The PDK used here is IHP SG13G2 with a modified .lib file: the timing, capacitance and power values were changed, while the .lef, .gds and wire RC files are unchanged. All results below are for the modified .lib, and differ from what the original PDK gives.

## config.mk

```make
export PLATFORM = ihp-sg13g2
export DESIGN_NAME = fsk_demodulation
export DESIGN_NICKNAME = d
export VERILOG_FILES = /design/src/rtl/fsk_pkg.sv /design/src/rtl/fsk_vote_filter.sv /design/src/rtl/fsk_demodulation.sv
export SDC_FILE = /design/constraint.sdc
export NUM_CORES = 1
export LEC_CHECK = 0
export ABC_AREA = 1
export BUFFER_PORTS_ARGS = -buffer_cell sg13g2_buf_2
export CELL_PAD_IN_SITES_DETAIL_PLACEMENT = 2
export CELL_PAD_IN_SITES_GLOBAL_PLACEMENT = 2
export CORE_MARGIN = 20
export CORE_UTILIZATION = 30
export CTS_BUF_LIST = sg13g2_buf_8 sg13g2_buf_16
export CTS_CLUSTER_SIZE = 4
export DETAILED_ROUTE_END_ITERATION = 10
export LIB_FILES = /design/modified/sg13g2_stdcell_typ_1p20V_25C.lib
export PLACE_DENSITY_LB_ADDON = 0.1
export SLEW_MARGIN = 20
export SYNTH_ARGS = -nofsm -noshare
export SYNTH_HDL_FRONTEND = slang
export SYNTH_SLANG_ARGS = --single-unit
```

## constraint.sdc

```tcl
create_clock -name clk -period 1.15 [get_ports clk]
set_clock_uncertainty 0.05 [all_clocks]
set_input_delay 0.0575 -clock clk [delete_from_list [all_inputs] [get_ports clk]]
set_output_delay 0.0575 -clock clk [all_outputs]
set_load 0.005 [all_outputs]
```

## src/rtl/fsk_pkg.sv

```systemverilog
// Shared FSK link constants, derived thresholds and the demodulator state type.
// P0/P1 are also used by fsk_modulation, so both ends agree on the tones.
package fsk_pkg;

    localparam int W       = 16;
    localparam int CNT_W   = 12;
    localparam int P0      = 64;
    localparam int P1      = 32;
    localparam int TIMEOUT = 256;
    localparam int VOTE    = 3;

    localparam logic [W-1:0] MID  = 16'h8000;
    localparam logic [W-1:0] HYST = 16'h0400;

    localparam logic [W-1:0] LO_TH = MID - HYST;
    localparam logic [W-1:0] HI_TH = MID + HYST;

    // Period classification limits, all folded to constants at elaboration.
    localparam logic [CNT_W-1:0] THR       = CNT_W'((P0 + P1) / 2);
    localparam logic [CNT_W-1:0] PMIN      = CNT_W'(P1 / 2);
    localparam logic [CNT_W-1:0] PMAX      = CNT_W'(2 * P0);
    localparam logic [CNT_W-1:0] TMO       = CNT_W'(TIMEOUT);
    localparam logic [CNT_W-1:0] CNT_ONE   = CNT_W'(1);
    localparam logic [CNT_W-1:0] CNT_MAX   = '1;

    typedef enum logic [2:0] {
        IDLE     = 3'd0,
        ACQ_LOW  = 3'd1,
        ACQ_HIGH = 3'd2,
        TRK_LOW  = 3'd3,
        TRK_HIGH = 3'd4
    } fsk_state_e;

endpackage

```

## src/rtl/fsk_vote_filter.sv

```systemverilog
// Symbol agreement filter: dout follows sym_in only once the last VOTE
// accepted symbols (since the last clear) are all identical.
module fsk_vote_filter
    import fsk_pkg::*;
(
    input  logic clk,
    input  logic rst_n,
    input  logic clear,
    input  logic push,
    input  logic sym_in,
    output logic dout
);

    logic [VOTE-1:0] hist;
    logic [VOTE-1:0] hist_next;
    logic [3:0]      fill;
    logic [3:0]      fill_next;
    logic            agree;

    // fill tracks how many history slots hold real symbols since the last
    // clear, so cleared zeros never count as votes.
    always_comb begin
        hist_next    = hist;
        hist_next[0] = sym_in;
        for (int i = 1; i < VOTE; i++) begin
            hist_next[i] = hist[i-1];
        end
        fill_next = (fill < 4'(VOTE)) ? fill + 4'd1 : fill;
        agree     = (fill_next == 4'(VOTE)) && ((&hist_next) || !(|hist_next));
    end

    always_ff @(posedge clk or negedge rst_n) begin
        if (!rst_n) begin
            hist <= '0;
            fill <= '0;
            dout <= 1'b0;
        end else if (clear) begin
            hist <= '0;
            fill <= '0;
        end else if (push) begin
            hist <= hist_next;
            fill <= fill_next;
            if (agree) begin
                dout <= sym_in;
            end
        end
    end

endmodule

```

## src/rtl/fsk_demodulation.sv

```systemverilog
// FSK receiver: hysteretic rising zero-crossing period measurement, mark/space
// classification, loss-of-lock detection and a vote filter on the output bit.
module fsk_demodulation
    import fsk_pkg::*;
(
    input  logic             clk,
    input  logic             reset_n,
    input  logic             enable,
    input  logic [W-1:0]     in_sample,
    output logic             Dout,
    output logic             sym_valid,
    output logic             sym,
    output logic [CNT_W-1:0] period,
    output logic             locked,
    output logic             err
);

    fsk_state_e       state, state_next;
    logic [W-1:0]     s_q;
    logic [CNT_W-1:0] counter, counter_d;
    logic [CNT_W-1:0] period_d;
    logic             sym_d, sym_valid_d, err_d, locked_d;
    logic             vote_clear, vote_push;
    logic             is_low, is_high, tracking, crossing, timeout, in_range;

    assign is_low   = (s_q < LO_TH);
    assign is_high  = (s_q > HI_TH);
    assign tracking = (state == TRK_LOW) || (state == TRK_HIGH);
    assign crossing = (state == TRK_HIGH) && is_high;
    // A crossing in the same cycle the counter hits the limit wins over timeout.
    assign timeout  = tracking && !crossing && (counter >= TMO);
    assign in_range = (counter >= PMIN) && (counter <= PMAX);

    always_ff @(posedge clk or negedge reset_n) begin
        if (!reset_n) begin
            state <= IDLE;
        end else begin
            state <= state_next;
        end
    end

    always_comb begin
        state_next = state;
        if (!enable) begin
            state_next = IDLE;
        end else begin
            case (state)
                IDLE:     state_next = ACQ_LOW;
                ACQ_LOW:  if (is_low) state_next = ACQ_HIGH;
                ACQ_HIGH: if (is_high) state_next = TRK_LOW;
                TRK_LOW: begin
                    if (timeout)     state_next = ACQ_LOW;
                    else if (is_low) state_next = TRK_HIGH;
                end
                TRK_HIGH: begin
                    if (crossing)     state_next = TRK_LOW;
                    else if (timeout) state_next = ACQ_LOW;
                end
                default:  state_next = IDLE;
            endcase
        end
    end

    always_comb begin
        counter_d   = counter;
        period_d    = period;
        sym_d       = sym;
        sym_valid_d = 1'b0;
        err_d       = 1'b0;
        locked_d    = locked;
        vote_clear  = 1'b0;
        vote_push   = 1'b0;
        if (!enable) begin
            counter_d  = '0;
            locked_d   = 1'b0;
            vote_clear = 1'b1;
        end else begin
            case (state)
                ACQ_HIGH: counter_d = is_high ? CNT_ONE : '0;
                TRK_LOW, TRK_HIGH: begin
                    if (crossing) begin
                        // counter equals clocks since the previous crossing cycle
                        counter_d = CNT_ONE;
                        if (in_range) begin
                            period_d    = counter;
                            sym_d       = (counter < THR);
                            sym_valid_d = 1'b1;
                            locked_d    = 1'b1;
                            vote_push   = 1'b1;
                        end else begin
                            err_d      = 1'b1;
                            locked_d   = 1'b0;
                            vote_clear = 1'b1;
                        end
                    end else if (timeout) begin
                        counter_d  = '0;
                        err_d      = 1'b1;
                        locked_d   = 1'b0;
                        vote_clear = 1'b1;
                    end else begin
                        counter_d = (counter == CNT_MAX) ? counter : counter + CNT_ONE;
                    end
                end
                default:  counter_d = '0;
            endcase
        end
    end

    always_ff @(posedge clk or negedge reset_n) begin
        if (!reset_n) begin
            s_q       <= MID;
            counter   <= '0;
            period    <= '0;
            sym       <= 1'b0;
            sym_valid <= 1'b0;
            err       <= 1'b0;
            locked    <= 1'b0;
        end else begin
            s_q       <= in_sample;
            counter   <= counter_d;
            period    <= period_d;
            sym       <= sym_d;
            sym_valid <= sym_valid_d;
            err       <= err_d;
            locked    <= locked_d;
        end
    end

    // Sampling sym_d on push keeps Dout on the same edge as sym_valid.
    fsk_vote_filter u_vote (
        .clk    (clk),
        .rst_n  (reset_n),
        .clear  (vote_clear),
        .push   (vote_push),
        .sym_in (sym_d),
        .dout   (Dout)
    );

endmodule
```

## ihp-sg13g2_excerpts/config.mk

```make
# Some lines of ihp-sg13g2/config.mk
# The design's config.mk overrides what is set with ?=.
export DONT_USE_CELLS += \
sg13g2_lgcp_1 \
sg13g2_sighold \
sg13g2_slgcp_1 \
sg13g2_dfrbp_2
export MIN_ROUTING_LAYER    ?= Metal2
export MAX_ROUTING_LAYER    ?= Metal5
```

## ihp-sg13g2_excerpts/tech.lef

```lef
# Some lines of ihp-sg13g2/lef/sg13g2_tech.lef
LAYER Metal2
  TYPE ROUTING ;
  DIRECTION VERTICAL ;
  PITCH 0.48 ;
  WIDTH 0.20 ;
END Metal2
LAYER Metal3
  TYPE ROUTING ;
  DIRECTION HORIZONTAL ;
  PITCH 0.42 ;
  WIDTH 0.20 ;
END Metal3
LAYER Metal4
  TYPE ROUTING ;
  DIRECTION VERTICAL ;
  PITCH 0.48 ;
  WIDTH 0.20 ;
END Metal4
LAYER Metal5
  TYPE ROUTING ;
  DIRECTION HORIZONTAL ;
  PITCH 0.42 ;
  WIDTH 0.20 ;
END Metal5
# Some lines of ihp-sg13g2/lef/sg13g2_stdcell.lef
SITE CoreSite
  CLASS CORE ;
  SIZE 0.48 BY 3.78 ;
END CoreSite
```

## ihp-sg13g2_excerpts/setRC.tcl

```tcl
# Some lines of ihp-sg13g2/setRC.tcl
# Resistance in kohm and capacitance in pF, per um of wire. Final timing uses extracted values instead.
set_layer_rc -layer Metal2 -resistance 2.53519E-03 -capacitance 1.69121E-04
set_layer_rc -layer Metal3 -resistance 1.54329E-03 -capacitance 1.82832E-04
set_layer_rc -layer Metal4 -resistance 6.31424E-04 -capacitance 1.66454E-04
set_layer_rc -layer Metal5 -resistance 6.84051E-04 -capacitance 8.57431E-05
set_wire_rc -signal -resistance 2.07259E-03 -capacitance 1.73072E-04
set_wire_rc -clock -resistance 2.48603E-03 -capacitance 1.44812E-04
```

## ihp-sg13g2_excerpts/modified/cells.lib

```liberty
/* modified .lib (not the original values) */
/* An excerpt, not the whole library; the values are the modified ones that the flow read. Cells:
   for some kinds of gate, the type with the most instances after synthesis (run 1). It also covers
   part of the worst setup path after layout (run 1). Delay tables are given for some arcs of that
   path, cut to the rows and columns near its slews and loads. Further tables are examples, with
   their first few index points only. Other cells, attributes and tables are omitted. */
/* /design/modified/sg13g2_stdcell_typ_1p20V_25C.lib (modified) */
library (sg13g2_stdcell_typ_1p20V_25C) {
  delay_model : table_lookup;
  capacitive_load_unit (1,pf);
  leakage_power_unit : "1pW";
  time_unit : "1ns";
  voltage_unit : "1V";
  nom_voltage : 1.2;
  power_lut_template (POWER_7x7ds1) {
    variable_1 : input_transition_time;
    variable_2 : total_output_net_capacitance;
  }
  lu_table_template (TIMING_DELAY_7x7ds1) {
    variable_1 : input_net_transition;
    variable_2 : total_output_net_capacitance;
  }
  power_lut_template (passive_POWER_7x1ds1) {
    variable_1 : input_transition_time;
  }
  cell (sg13g2_a21oi_1) {
    area : 9.072;
    cell_leakage_power : 138.517;
    pin (Y) {
      direction : "output";
      function : "!((A1*A2)+B1)";
      timing () {
        related_pin : "A1";
        timing_sense : negative_unate;
        timing_type : combinational;
        cell_rise (TIMING_DELAY_7x7ds1) {
          index_1 ("0.0186, 0.0966");
          index_2 ("0.001, 0.0234");
          values ( \
            "0.0384664, 0.146536", \
            "0.0595712, 0.173153" \
          );
        }
      }
    }
    pin (A1) {
      direction : "input";
      capacitance : 0.00328517;
    }
    pin (A2) {
      direction : "input";
      capacitance : 0.00332394;
    }
    pin (B1) {
      direction : "input";
      capacitance : 0.00313734;
    }
  }
  cell (sg13g2_buf_1) {
    area : 7.2576;
    cell_leakage_power : 93.7694;
    pin (X) {
      direction : "output";
      function : "A";
      timing () {
        related_pin : "A";
        timing_sense : positive_unate;
        timing_type : combinational;
        cell_fall (TIMING_DELAY_7x7ds1) {
          index_1 ("0.0966, 0.174, 0.3294");
          index_2 ("0.039, 0.0648, 0.108");
          values ( \
            "0.161147, 0.213418, 0.300769", \
            "0.180655, 0.233065, 0.32038", \
            "0.208892, 0.26136, 0.348705" \
          );
        }
      }
    }
    pin (A) {
      direction : "input";
      capacitance : 0.00251236;
    }
  }
  cell (sg13g2_dfrbpq_1) {
    area : 48.9888;
    cell_leakage_power : 602.409;
    pin (Q) {
      direction : "output";
      function : "IQ";
      timing () {
        related_pin : "CLK";
        timing_sense : non_unate;
        timing_type : rising_edge;
        cell_rise (TIMING_DELAY_7x7ds1) {
          index_1 ("0.0186, 0.0966");
          index_2 ("0.001, 0.0234, 0.039");
          values ( \
            "0.110982, 0.157305, 0.188059", \
            "0.137657, 0.184388, 0.215225" \
          );
        }
      }
    }
    pin (CLK) {
      direction : "input";
      capacitance : 0.00365598;
      internal_power () {
        rise_power (passive_POWER_7x1ds1) {
          index_1 ("0.0186, 0.0966");
          values ( \
            "0.0144713, 0.0139653" \
          );
        }
      }
    }
    pin (D) {
      direction : "input";
      capacitance : 0.0018739;
    }
    pin (RESET_B) {
      direction : "input";
      capacitance : 0.00671439;
    }
    ff (IQ,IQN) {
      clear : "RESET_B'";
      clocked_on : "CLK";
      next_state : "D";
    }
  }
  cell (sg13g2_inv_1) {
    area : 5.4432;
    cell_leakage_power : 49.7725;
    pin (Y) {
      direction : "output";
      function : "!(A)";
    }
    pin (A) {
      direction : "input";
      capacitance : 0.00378503;
    }
  }
  cell (sg13g2_inv_4) {
    area : 10.8864;
    pin (Y) {
      direction : "output";
      function : "!(A)";
      timing () {
        related_pin : "A";
        timing_sense : negative_unate;
        timing_type : combinational;
        cell_fall (TIMING_DELAY_7x7ds1) {
          index_1 ("0.0186, 0.0966, 0.174");
          index_2 ("0.001, 0.0936, 0.156");
          values ( \
            "0.0100841, 0.0447109, 0.0663047", \
            "0.0198278, 0.0729597, 0.0964509", \
            "0.024759, 0.0940087, 0.121748" \
          );
        }
      }
    }
    pin (A) {
      direction : "input";
      capacitance : 0.0148119;
    }
  }
  cell (sg13g2_nand2_1) {
    area : 7.2576;
    cell_leakage_power : 46.31;
    pin (Y) {
      direction : "output";
      function : "!(A*B)";
      internal_power () {
        related_pin : "B";
        rise_power (POWER_7x7ds1) {
          index_1 ("0.0186, 0.0966, 0.174");
          index_2 ("0.001, 0.0234");
          values ( \
            "0.00222505, 0.00239335", \
            "0.00205104, 0.00223807", \
            "0.00218375, 0.00216773" \
          );
        }
      }
    }
    pin (A) {
      direction : "input";
      capacitance : 0.00395372;
    }
    pin (B) {
      direction : "input";
      capacitance : 0.00408002;
    }
  }
  cell (sg13g2_nand2_2) {
    area : 10.8864;
    pin (Y) {
      direction : "output";
      function : "!(A*B)";
      timing () {
        related_pin : "A";
        timing_sense : negative_unate;
        timing_type : combinational;
        cell_fall (TIMING_DELAY_7x7ds1) {
          index_1 ("0.0966, 0.174, 0.3294");
          index_2 ("0.001, 0.0468, 0.078");
          values ( \
            "0.0369848, 0.129113, 0.180265", \
            "0.0459491, 0.156441, 0.210731", \
            "0.058015, 0.199437, 0.262903" \
          );
        }
      }
    }
    pin (A) {
      direction : "input";
      capacitance : 0.00766052;
    }
    pin (B) {
      direction : "input";
      capacitance : 0.00782699;
    }
  }
  cell (sg13g2_nor2_1) {
    area : 7.2576;
    cell_leakage_power : 52.2418;
    pin (Y) {
      direction : "output";
      function : "!(A+B)";
      internal_power () {
        related_pin : "B";
        rise_power (POWER_7x7ds1) {
          index_1 ("0.0186, 0.0966");
          index_2 ("0.001, 0.0234");
          values ( \
            "0.00283408, 0.00336417", \
            "0.00272824, 0.0030428" \
          );
        }
      }
    }
    pin (A) {
      direction : "input";
      capacitance : 0.00392248;
    }
    pin (B) {
      direction : "input";
      capacitance : 0.00376559;
    }
  }
  cell (sg13g2_nor3_2) {
    area : 16.3296;
    pin (Y) {
      direction : "output";
      function : "!(A+B+C)";
      timing () {
        related_pin : "C";
        timing_sense : negative_unate;
        timing_type : combinational;
        cell_rise (TIMING_DELAY_7x7ds1) {
          index_1 ("0.0186, 0.0966");
          index_2 ("0.001, 0.0468");
          values ( \
            "0.0273158, 0.14958", \
            "0.0410212, 0.166875" \
          );
        }
      }
    }
    pin (A) {
      direction : "input";
      capacitance : 0.00743;
    }
    pin (B) {
      direction : "input";
      capacitance : 0.00741982;
    }
    pin (C) {
      direction : "input";
      capacitance : 0.00718769;
    }
  }
  cell (sg13g2_o21ai_1) {
    area : 9.072;
    cell_leakage_power : 150.702;
    pin (Y) {
      direction : "output";
      function : "!((A1+A2)*B1)";
      timing () {
        related_pin : "A2";
        timing_sense : negative_unate;
        timing_type : combinational;
        cell_rise (TIMING_DELAY_7x7ds1) {
          index_1 ("0.0966, 0.174");
          index_2 ("0.001, 0.0234, 0.039");
          values ( \
            "0.0632861, 0.181434, 0.258996", \
            "0.0781502, 0.206492, 0.284369" \
          );
        }
      }
    }
    pin (A1) {
      direction : "input";
      capacitance : 0.00451788;
    }
    pin (A2) {
      direction : "input";
      capacitance : 0.0044764;
    }
    pin (B1) {
      direction : "input";
      capacitance : 0.0043009;
    }
  }
  cell (sg13g2_tielo) {
    area : 7.2576;
    cell_leakage_power : 34.7088;
    pin (L_LO) {
      direction : "output";
      function : "0";
    }
  }
  cell (sg13g2_xnor2_1) {
    area : 14.5152;
    cell_leakage_power : 148.023;
    pin (Y) {
      direction : "output";
      function : "!(A^B)";
      timing () {
        related_pin : "A";
        timing_sense : non_unate;
        timing_type : combinational;
        cell_rise (TIMING_DELAY_7x7ds1) {
          index_1 ("0.0186, 0.0966, 0.174");
          index_2 ("0.001, 0.0234, 0.039");
          values ( \
            "0.0315497, 0.108121, 0.160281", \
            "0.0475239, 0.126778, 0.17915", \
            "0.0574474, 0.142893, 0.195717" \
          );
        }
      }
    }
    pin (A) {
      direction : "input";
      capacitance : 0.00792672;
    }
    pin (B) {
      direction : "input";
      capacitance : 0.00717452;
    }
  }
}
```

(results with the modified .lib)
# Word-level counts from Yosys, hierarchy flattened
# Index checks and enable logic that the tools add are counted.
op_classes:
  reduce_logical: 18
  bitwise_logic: 1
  eq_ne: 13
  muxes: 37
  n_addsub: 2
  order_cmp: 7
op_table:
  columns: ["cell", "count"]
  rows:
  - ["$mux 12", 4]
  - ["$pmux 12 s2", 1]
  - ["$mux 3", 7]
  - ["$mux 1", 19]
  - ["$gt 16x16->1 const B", 1]
  - ["$lt 16x15->1 const B", 1]
  - ["$pmux 3 s5", 1]
  - ["$add 12x1->12 const B", 1]
  - ["$eq 12x12->1 const B", 1]
  - ["$ge 12x5->1 const B", 1]
  - ["$ge 12x9->1 const B", 1]
  - ["$le 12x8->1 const B", 1]
  - ["$lt 12x6->1 const B", 1]
  - ["$mux 4", 3]
  - ["$ne 4x4->1 const B", 2]
  - ["$reduce_and 4->1", 2]
  - ["$eq 3x2->1 const B", 2]
  - ["$ne 3x3->1 const B", 2]
  - ["$reduce_and 3->1", 2]
  - ["$logic_and 1x1->1", 5]
  - ["$ne 5x5->1 const B", 1]
  - ["$add 4x1->4 const B", 1]
  - ["$eq 4x2->1 const B", 1]
  - ["$lt 4x2->1 const B", 1]
  - ["other kinds (13)", 16]
totals:
  in_bits: 19
  regBits: 54
  out_inout_bits: 17

# Depth between registers and ports, before layout
# Gate-level depths: netlist (run 1).
depth:
  depth_word: 11
  mapped_depth: 12
  ltp_nobuf: 12

# By module
# Synthesis (run 1) repeated with hierarchy kept, for this count alone.
hier_totals:
  cells_unflattened: 209
  area_unflattened_um2: 3792.1
modules_own_cells:
  columns: ["mod", "cells_each", "seq_area_each_um2", "instances", "area_each_um2"]
  rows:
  - ["fsk_demodulation", 173, 2008.5, 1, 3195.2]
  - ["fsk_vote_filter", 36, 342.9, 1, 596.9]

# Least setup slack after synthesis (run 1)
# No wires, ideal clock.
synth_path:
  kind: "register -> register"
  startpoint: "register counter[7]"
  endpoint: "register u_vote.fill[1]"
  slack_ps: 365
  required_time_ps: 1013
  t_arrival_ps: 648
  setup_ps: 87
  synth_period_minus_slack_ps: 785
  path_stages_with_launch: 9
  path_buffers: 1
  path_cell_list: "dfrbpq_1 nor2_1 a21o_1 nor3_2 nand2_2 buf_8 inv_8 nand3_1 a21oi_1"
synth_between:
  elab_chain_len: 7
  elab_cells_between_ends: 16
synth_lines:
  columns: ["element", "line_no", "source"]
  rows:
  - ["start: declaration", "fsk_demodulation.sv:20", "logic [CNT_W-1:0] counter, counter_d;"]
  - ["start signal: assignment", "fsk_demodulation.sv:120", "counter <= counter_d;"]
  - ["$ge 12x9->1, or another cell as far along", "fsk_demodulation.sv:31", "assign timeout = tracking && !crossing && (counter >= TMO);"]
  - ["$logic_and 1x1->1, on equally long branches", "fsk_demodulation.sv:31, fsk_demodulation.sv:32", null]
  - ["$mux 1, on equally long branches", "fsk_demodulation.sv:95, fsk_demodulation.sv:84", null]
  - ["$mux 1", "fsk_demodulation.sv:81", "if (crossing) begin"]
  - ["$mux 1", "fsk_demodulation.sv:78", "case (state)"]
  - ["$mux 1", "fsk_demodulation.sv:73", "if (!enable) begin"]
  - ["$mux 4 or $reduce_bool 2->1 (tied branches)", null, null]
  - ["end signal: assignment", "fsk_vote_filter.sv:42", "fill <= fill_next;"]
  - ["end: declaration", "fsk_vote_filter.sv:16", "logic [3:0] fill;"]
# Parallel ways exist; a longest one is shown, timed or not.
# A chain may end at the register's enable or synchronous reset.

# Final worst setup path (run 1)
layout_path:
  startpoint: "register state[2]"
  endpoint: "register period[3]"
layout_between:
  elab_chain_len: 3
  elab_cells_between_ends: 5
layout_lines:
  columns: ["element", "line_no", "source"]
  rows:
  - ["start: declaration", "fsk_demodulation.sv:18", "fsk_state_e state, state_next;"]
  - ["start signal: assignment", "fsk_demodulation.sv:38", "state <= state_next;"]
  - ["$eq 3x2->1 or $eq 3x3->1 (tied branches)", "fsk_demodulation.sv:78, fsk_demodulation.sv:29", null]
  - ["$reduce_or 2->1 or $logic_and 1x1->1 (tied branches)", "fsk_demodulation.sv:78, fsk_demodulation.sv:29", null]
  - ["$reduce_and 4->1 (no line) (*)", null, null]
  - ["end signal: assignment", "fsk_demodulation.sv:121", "period <= period_d;"]
  - ["end: declaration", "fsk_demodulation.sv:13", "output logic [CNT_W-1:0] period,"]
# Mark *: on every way between the ends. The rest lies on a longest branch, timed or not.

# The excerpt's cells in the synthesized netlist (run 1)
synth_cells_by_type:
  columns: ["cell_type", "count", "total_area_um2"]
  rows:
  - ["dfrbpq_1", 48, 2351.5]
  - ["nor2_1", 42, 304.8]
  - ["inv_1", 26, 141.5]
  - ["nand2_1", 20, 145.2]
  - ["o21ai_1", 8, 72.6]
  - ["a21oi_1", 5, 45.4]
  - ["nor3_2", 4, 65.3]
  - ["buf_1", 3, 21.8]
  - ["nand2_2", 2, 21.8]
  - ["xnor2_1", 1, 14.5]
  - ["inv_4", 1, 10.9]
  - ["tielo", 1, 7.3]
  - ["other types (13)", 54, 549.7]
  - ["all cells", 215, 3752.1]

# Slew, load and delay along the final worst setup path (run 1)
# Loads are pin plus wire capacitance. Wire resistance can move a delay away from a plain table lookup.
layout_path_start:
  kind: "register -> register"
  launch_clk_at_ns: 0.1568
layout_path_arcs:
  columns: ["cell_type", "arc", "edges", "input_wire_delay_ns", "in_slew_ns", "fanout", "load_pF", "arc_delay_ns"]
  rows:
  - ["dfrbpq_1", "CLK->Q", "rise->rise", 0.0000, 0.0265, 3, 0.0252, 0.1635]
  - ["inv_4", "A->Y", "rise->fall", 0.0001, 0.0768, 3, 0.0179, 0.0261]
  - ["nor3_2", "C->Y", "fall->rise", 0.0002, 0.0177, 3, 0.0164, 0.0682]
  - ["inv_1", "A->Y", "rise->fall", 0.0002, 0.0797, 1, 0.0079, 0.0357]
  - ["nor3_2", "B->Y", "fall->rise", 0.0000, 0.0252, 4, 0.0226, 0.0962]
  - ["nand2_2", "A->Y", "rise->fall", 0.0003, 0.1006, 8, 0.0620, 0.1547]
  - ["buf_1", "A->X", "fall->fall", 0.0012, 0.1470, 8, 0.0434, 0.1824]
  - ["o21ai_1", "A2->Y", "fall->rise", 0.0004, 0.1270, 1, 0.0039, 0.0848]
layout_path_end:
  t_arrival_ns: 0.9708
  required_time_ns: 1.1674
  slack_ns: 0.1966

(results with the modified .lib)
==> results.toml, run 1 <==
[worst_setup_path]
cp_num_buf_inv = 3
slowest_delay_ns = 0.18
path_common_cell = "nor3_2"
cp_top_family = "simple AND/OR/NAND/NOR gates"
cp_data_arrival_time_ns = 0.97
path_max_fanout = 8
crit_path_end_kind = "register"
cp_slowest_cell = "buf_1"
cp-start-kind = "register"
crit_path_cell_trace = "inv_4, nor3_2, inv_1, nor3_2, nand2_2, buf_1, o21ai_1"
cp.required_ns = 1.17
worst-path-stages = 7
path_class = "register to register"
reg2reg_depth = 7

[layout]
final_cell_area_um2 = 4560
area_growth_pct = 21.4
num_antenna_cells = 0
fillCellCount = 769
nNetsFinal = 300
drive_gt1_share_pct = 21.5

[cts]
htreeDepth = 3
worstSkewPairLatency_ns = 0.16
cts_tree = "done"
clk_path_buf_depth = 2
numCtsBuffers = 9
clkTransAtPathRegs_ns = 0.03
cts.sinks = 48
root_buffer = "buf_8"

[power]
p_per_area_nw_per_um2 = 1020
ir_drop_uv = 13100
power.total_mw = 4.66
p_leak_nw = 304

[floorplan]
num_rows = 28
fp.dieW_um = 152
die_area_um2 = 23100
ios = 36
well_tap_count = 0
start_util_pct = 31.8
die_h_um = 152
fp.coreArea_um2 = 11800

[job]
maxCapViolCount = 0

[drt]
wl_um = 6650
drcViolationCount = 0
drt-initial-drc-count = 42
wl_per_cell_um = 23.8
via_per_inst = 5.40
num_vias = 1507
ant_nets = 0
first_pass_iters = 3

[sta]
max_slew_margin_pct = 90.2
worst_pin_slew_ns = 0.245
min_period_ns = 0.953
period_share_pct = 82.9
drv_slew = 0
max_freq_mhz = 1050
tns_ns = 0
grt_setup_unrepaired = "false"
finalHoldViolations = 0
finalSetupViolations = 0
drv_fanout = 0

[yosys]
ys.flop_type = "dfrbpq_1"
synth_most_common_cell = "dfrbpq_1"
synth_cells = 215
avgSynthCellArea_um2 = 17.5
synth_top_cell_by_area = "dfrbpq_1"
synth.area.top_cells = "dfrbpq_1 (63%), nor2_1 (8.1%), nor3_1 (4.1%)"
ys_ff_latch = 48
ys_warn_count = 1
synthTopCellsByCount = "dfrbpq_1 (48), nor2_1 (42), inv_1 (26)"
synth_top_area_share_pct = 62.7
syn-cell-area_um2 = 3750
synth_cell_types = 25
ys_seq_area_share_pct = 62.7

[grt]
grt_max_degree = 9
grt_pass1_vias = 1728
grt_pass1_wl_um = 10700
track_usage_pct = 4.11
antenna_found_initial = 0
gr-total-overflow = 0

[worst_hold_path]
hold_path_class = "primary input to register"
holdPathStages = 3

[status]
status = "finished, final reports clean"

[placement]
gp_congestion = 0.518
placed_cell_area_um2 = 4080
io_buffer_count = 32
dp_hpwl_um = 5070
-- path summary, 6_finish.rpt --
| check | from | endpoint | slack (ns) |
|---|---|---|---|
| setup / recovery | state[2] | period[3] | 0.20 |
| hold / removal | enable | u_vote.fill[2] | 0.02 |
| setup reg to reg | state[2] | period[3] | 0.20 |
| hold reg to reg | period[8] | period[8] | 0.13 |
| max in group asynchronous | reset_n | sym_valid | 0.68 |
| min in group asynchronous | reset_n | u_vote.fill[3] | 0.08 |
-- power by group --
| part | switching [mW] | internal [mW] |
|---|---|---|
| logic | 0.189 | 0.172 |
| clock network | 0.460 | 0.756 |
| registers | 0.0454 | 3.04 |
-- metrics by stage --
stage / hold slack, ns / worst slack [ns] / cells / util [%]
finish: 0.0172 / 0.197 / 279 / 38.7
global route: 0.0125 / 0.101 / 279 / 38.7
CTS: 0.0104 / 0.164 / 279 / 38.7
detailed placement: 0.0837 / 0.171 / 254 / 34.6
global placement: 0.0833 / 0.221 / 254 / 34.6
floorplan: 0.0304 / 0.365 / 217 / -
-- flip-flops by register name (all words and copies together), names as in the netlist --
name,cells
period,9
err,1
u_vote.dout,1
state,3
u_vote.hist,2
s_q,16
sym_valid,1
sym,1
u_vote.fill,4
counter,9
locked,1
-- worst register-to-register path: cells and delay by family (launching register included) --
| family | cells | stage delay [ns] |
|---|---|---|
| AO/OA/AOI/OAI | 1 | 0.09 |
| buffers and inverters | 3 | 0.25 |
| flip-flops | 1 | 0.16 |
| AND/OR/NAND/NOR | 3 | 0.33 |
-- final cells by class --
| type | count | area [µm²] | area share [%] |
|---|---|---|---|
| tie | 3 | 21.8 | 0.478 |
| inverter | 31 | 192 | 4.22 |
| timing repair buffer | 58 | 646 | 14.2 |
| sequential | 48 | 2350 | 51.6 |
| multi-input combinational | 130 | 1130 | 24.9 |
| clock buffer | 9 | 212 | 4.66 |
-- repair_timing --
item / 4_1_cts / 5_1_grt
gates resized for setup: 0 / 0
hold buffers: 16 / 0
setup buffers: 0 / 0
hold endpoints to repair: 16 / 0
-- cell families after synthesis --
| kind of cell | after synthesis | synth area share (%) |
|---|---|---|
| simple gates | 113 | 25.7 |
| flops | 48 | 62.7 |
| buf+inv | 36 | 6.96 |
| compound gates | 16 | 4.11 |
| xor+xnor | 1 | 0.387 |
| other cells | 1 | 0.193 |
-- routing by layer --
layer / GRT usage, % / vias to the layer above / routed length [µm]
Metal5: 0 / - / 0
Metal4: 0 / 0 / 0
Metal3: 6.60 / 2 / 3090
Metal1: - / 840 / -
Metal2: 10.3 / 665 / 3560
-- cells in the final DEF, fill, tap and decap left out, drive strengths merged --
master / netlist / final
a21o: 2 / 2
a21oi: 5 / 5
a22oi: 1 / 1
buf: 5 / 51
dfrbpq: 48 / 48
dlygate4sd3: 0 / 16
inv: 31 / 31
nand2: 22 / 22
nand2b: 2 / 2
nand3: 4 / 4
nand4: 1 / 1
nor2: 45 / 45
nor2b: 14 / 14
nor3: 21 / 21
nor4: 4 / 4
o21ai: 8 / 8
tielo: 1 / 3
xnor2: 1 / 1
No activity file was read; power rests on OpenSTA's default activity.
==> run 2, diff against run 1 <==
- clock period: 1.15 -> 1 ns (I/O delays scaled with it)
(results with the modified .lib)
==> results.toml, run 2 (same netlist as run 1, synthesis figures left out) <==
[status]
status = "finished, final reports clean"

[layout]
regMostFlops = "s_q"
layout_common_cells = "dfrbpq_1 (48), nor2_1 (42), buf_2 (34)"
reg_top3 = "s_q x16, counter x9, period x9"
largest_register_ffs = 16
nNetsFinal = 300
final_cell_area_um2 = 4550
final_common_cell = "dfrbpq_1"
num_antenna_cells = 0
drive_gt1_share_pct = 21.1
area_growth_pct = 21.1

[sta]
drv_slew = 0
finalHoldViolations = 0
drv_fanout = 0
finalSetupViolations = 0
worst_pin_slew_ns = 0.257
grt_setup_unrepaired = "false"
max_slew_margin_pct = 89.8
max_freq_mhz = 1100
min_period_ns = 0.912
tns_ns = 0
period_share_pct = 91.2

[grt]
grt_pass1_wl_um = 10800
grt_max_degree = 9
antenna_found_initial = 0
track_usage_pct = 4.12
gr-total-overflow = 0
grt_pass1_vias = 1729

[drt]
drcViolationCount = 0
drt-initial-drc-count = 21
wl_per_cell_um = 23.8
dr_wl_metal3_um = 3080
metal4WireLength_um = 0
num_vias = 1521
wl_um = 6650
top_layer_used = "Metal3"
ant_nets = 0
via_per_inst = 5.45
metal2_length_um = 3570
first_pass_iters = 2

[floorplan]
die_h_um = 152
fp.dieW_um = 152
num_rows = 28
ios = 36
well_tap_count = 0
start_util_pct = 31.8
die_area_um2 = 23100
fp.coreArea_um2 = 11800

[cts]
clk_path_buf_depth = 2
root_buffer = "buf_8"
cts_tree = "done"
holdBufCountCts = 16
cts.sinks = 48
numCtsBuffers = 9
htreeDepth = 3
worstSkewPairLatency_ns = 0.16
postCtsSetupBuffers = 0
clkTransAtPathRegs_ns = 0.03
cts_resized = 0

[worst_setup_path]
cp_slowest_cell = "dfrbpq_1"
cp_data_arrival_time_ns = 0.95
reg2reg_depth = 9
cp_num_buf_inv = 1
path_class = "register to register"
cp-start-kind = "register"
r2r_start = "counter[7]"
slowest_delay_ns = 0.18
regToRegSetupSlack_ns = 0.09
crit_path_end_kind = "register"
cp_top_family = "simple AND/OR/NAND/NOR gates"
crit_path_cell_trace = "nor2_1, a21o_1, nor3_2, nand2_2, nor2b_1, nand2b_1, nor2b_1, nor2b_1, inv_1"
path_max_fanout = 7
cp.required_ns = 1.03
rr_endpoint = "u_vote.dout"
crit_end = "u_vote.dout"
worst-path-stages = 9
crit_start = "counter[7]"
path_common_cell = "nor2b_1"

[job]
maxCapViolCount = 0

[power]
p_leak_nw = 302
ir_drop_uv = 13300
intPower_mw = 4.56
clock_power_share_pct = 26.2
p_per_area_nw_per_um2 = 1180
p_sw_share_pct = 14.9
power.switching_uw = 797
combinationalPowerShare_pct = 7.5
sequentialPowerShare_pct = 66.3

[placement]
io_buffer_count = 32
dp_hpwl_um = 5030
placed_cell_area_um2 = 4070
gp_congestion = 0.516

[worst_hold_path]
hold_path_class = "primary input to register"
## run 2: cell types whose count changed in the layout (fill, tap and decap cells not counted)
cell,previous run,this run
buf_2,35,34
buf_1,6,7
buf_8,10,9
buf_4,0,1
## run 2: layer usage
layer / global-route usage, % / vias up
Metal2: 10.1 / 679
Metal4: 0 / 0
Metal1: - / 842
Metal3: 6.76 / 0
Metal5: 0 / -
## run 2: tightest hold or removal path, cell delays in order
cell	delay (ns)
buf_2	0.06
nand2_2	0.06
nor2b_1	0.02
## run 2: worst min path at each step
stage	startpoint	endpoint	slack, ns	cells after the start
detailed placement	in_sample[3]	s_q[3]	0.08	1
finish	enable	u_vote.fill[2]	0.01	3
global placement	in_sample[5]	s_q[5]	0.08	1
CTS	enable	u_vote.fill[2]	0.003	3
floorplan	in_sample[0]	s_q[0]	0.02	0
global route	enable	u_vote.hist[0]	0.008	3
## run 2: cell type report
cell class                 instances  area [µm²]
clock buffer                       9         212
sequential                        48        2350
multi-input combinational        130        1130
timing repair buffer              58         635
fill                             795        7240
inverter                          31         192
tie                                3        21.8
## run 2: power groups by stage
stage	Combinational (mW)	Sequential, mW	Clock (mW)
after floorplan	0.244	3.57	0
after global placement	0.360	3.58	0
after detailed placement	0.359	3.58	0
after CTS	0.408	3.55	1.44
after global routing	0.445	3.55	1.51
final	0.403	3.55	1.40
## run 2: metrics by stage
| step | setup WS (ns) | total power [mW] | std cells | hold WS [ns] | utilization [%] |
|---|---|---|---|---|---|
| after global routing | 0.00768 | 5.50 | 279 | 0.00795 | 38.6 |
| final | 0.0883 | 5.35 | 279 | 0.0116 | 38.6 |
| after global placement | 0.103 | 3.94 | 254 | 0.0758 | 34.5 |
| after CTS | 0.0752 | 5.40 | 279 | 0.00278 | 38.6 |
| after detailed placement | 0.0823 | 3.94 | 254 | 0.0762 | 34.5 |
| after floorplan | 0.215 | 3.81 | 217 | 0.0229 | - |
==> run 3, diff against run 2 <==
- BUFFER_PORTS_ARGS: -buffer_cell sg13g2_buf_2 -> -buffer_cell sg13g2_buf_4
(results with the modified .lib)
==> results.toml, run 3 (same netlist as run 1, synthesis figures left out) <==
[layout]
largest_register_ffs = 16
area_growth_pct = 26.5
final_common_cell = "dfrbpq_1"
nNetsFinal = 303
drive_gt1_share_pct = 21.3
reg_top3 = "s_q x16, counter x9, period x9"
layout_common_cells = "dfrbpq_1 (48), nor2_1 (41), buf_4 (32)"
multiInputGateArea_um2 = 1140
final-seq-area_um2 = 2350
regMostFlops = "s_q"
fillCellCount = 777
num_antenna_cells = 0

[floorplan]
num_rows = 28
ios = 36
die_h_um = 152
fp.coreArea_um2 = 11800
well_tap_count = 0
fp.dieW_um = 152
die_area_um2 = 23100
start_util_pct = 31.8

[job]
maxCapViolCount = 0

[cts]
htreeDepth = 3
cts_tree = "done"
postCtsSetupBuffers = 0
clkTransAtPathRegs_ns = 0.03
cts.sinks = 48
clk_path_buf_depth = 2
root_buffer = "buf_8"
worstSkewPairLatency_ns = 0.16
numCtsBuffers = 9

[grt]
gr-total-overflow = 0
track_usage_pct = 4.16
grt_pass1_vias = 1756
antenna_found_initial = 0
grt_max_degree = 9
grt_pass1_wl_um = 10900
gr-usage-metal2_pct = 10.2
metal4_usage_pct = 0
busiest_layer = "Metal2"
grtUsagemetal3_pct = 6.85

[worst_setup_path]
cp_data_arrival_time_ns = 0.95
cp.required_ns = 1.03
crit_end = "period[6]"
cp-start-kind = "primary input"
regToRegSetupSlack_ns = 0.10
path_class = "primary input to register"
crit_path_end_kind = "register"
reg2reg_depth = 8
rr_endpoint = "period[6]"
crit_start = "enable"
path_max_fanout = 7
r2r_start = "state[2]"

[drt]
wl_um = 6620
num_vias = 1527
drcViolationCount = 0
first_pass_iters = 4
wl_per_cell_um = 23.5
ant_nets = 0
drt-initial-drc-count = 39
via_per_inst = 5.41

[sta]
max_slew_margin_pct = 89.7
holdWs_ns = 0.0164
finalSetupViolations = 0
max_freq_mhz = 1090
min_period_ns = 0.916
drv_slew = 0
tns_ns = 0
finalHoldViolations = 0
drv_fanout = 0
worst_pin_slew_ns = 0.258
grt_setup_unrepaired = "false"
period_share_pct = 91.6

[placement]
gp_congestion = 0.514
io_buffer_count = 32
dp_hpwl_um = 5090

[power]
p_per_area_nw_per_um2 = 1130
p_leak_nw = 300
ir_drop_uv = 19000

[worst_hold_path]
hold_path_class = "primary input to asynchronous set/reset pin"

[status]
status = "finished, final reports clean"
-- run 3: through the flow --
step | util [%] | setup WS (ns) | cells | total power, mW | area (µm²)
final | 40.3 | 0.0840 | 282 | 5.38 | 4750
after floorplan | - | 0.215 | 217 | 3.81 | 3770
after CTS | 40.3 | 0.0770 | 282 | 5.42 | 4740
after detailed placement | 36.1 | 0.0877 | 256 | 3.96 | 4250
after global routing | 40.3 | 0.0232 | 282 | 5.55 | 4750
after global placement | 36.1 | 0.0961 | 256 | 3.96 | 4250
-- run 3: final cells by class --
cell class	count	area share, %
Clock buffer	9	4.47
Inverter	31	4.05
Multi-Input combinational cell	130	23.9
Sequential cell	48	49.5
Tie cell	3	0.459
Timing Repair Buffer	61	17.6
-- run 3: report_power, final --
part	switching [mW]	internal, mW	total, mW
logic	0.213	0.220	0.433
registers	0.0561	3.49	3.55
clock network	0.526	0.869	1.40
total	0.795	4.58	5.38
-- run 3: timing repair --
action,4_1_cts,5_1_grt
gates resized for setup,0,1
endpoints found under the setup margin,0,1
hold buffers,17,0
endpoints found under the hold margin,19,0
-- run 3: worst min path at each step --
stage	depth (start not counted)	end	slack, ns
floorplan	0	s_q[0]	0.02
global placement	1	s_q[13]	0.08
detailed placement	1	s_q[13]	0.08
CTS	1	counter[6]	0.02
global route	1	counter[6]	0.02
finish	1	counter[6]	0.02
-- run 3: routing by layer --
metal	vias to the layer above	wire length [µm]
Metal3	2	3110
Metal4	0	2
Metal2	673	3510
Metal5	-	0
Metal1	852	-
-- run 3: worst max-delay path: stages --
cell and delay (ns):
dlygate4sd3_1 0.32, buf_4 0.08, inv_1 0.04, nor3_2 0.08
nand2_2 0.13, buf_1 0.16, nand2_1 0.06, o21ai_1 0.03
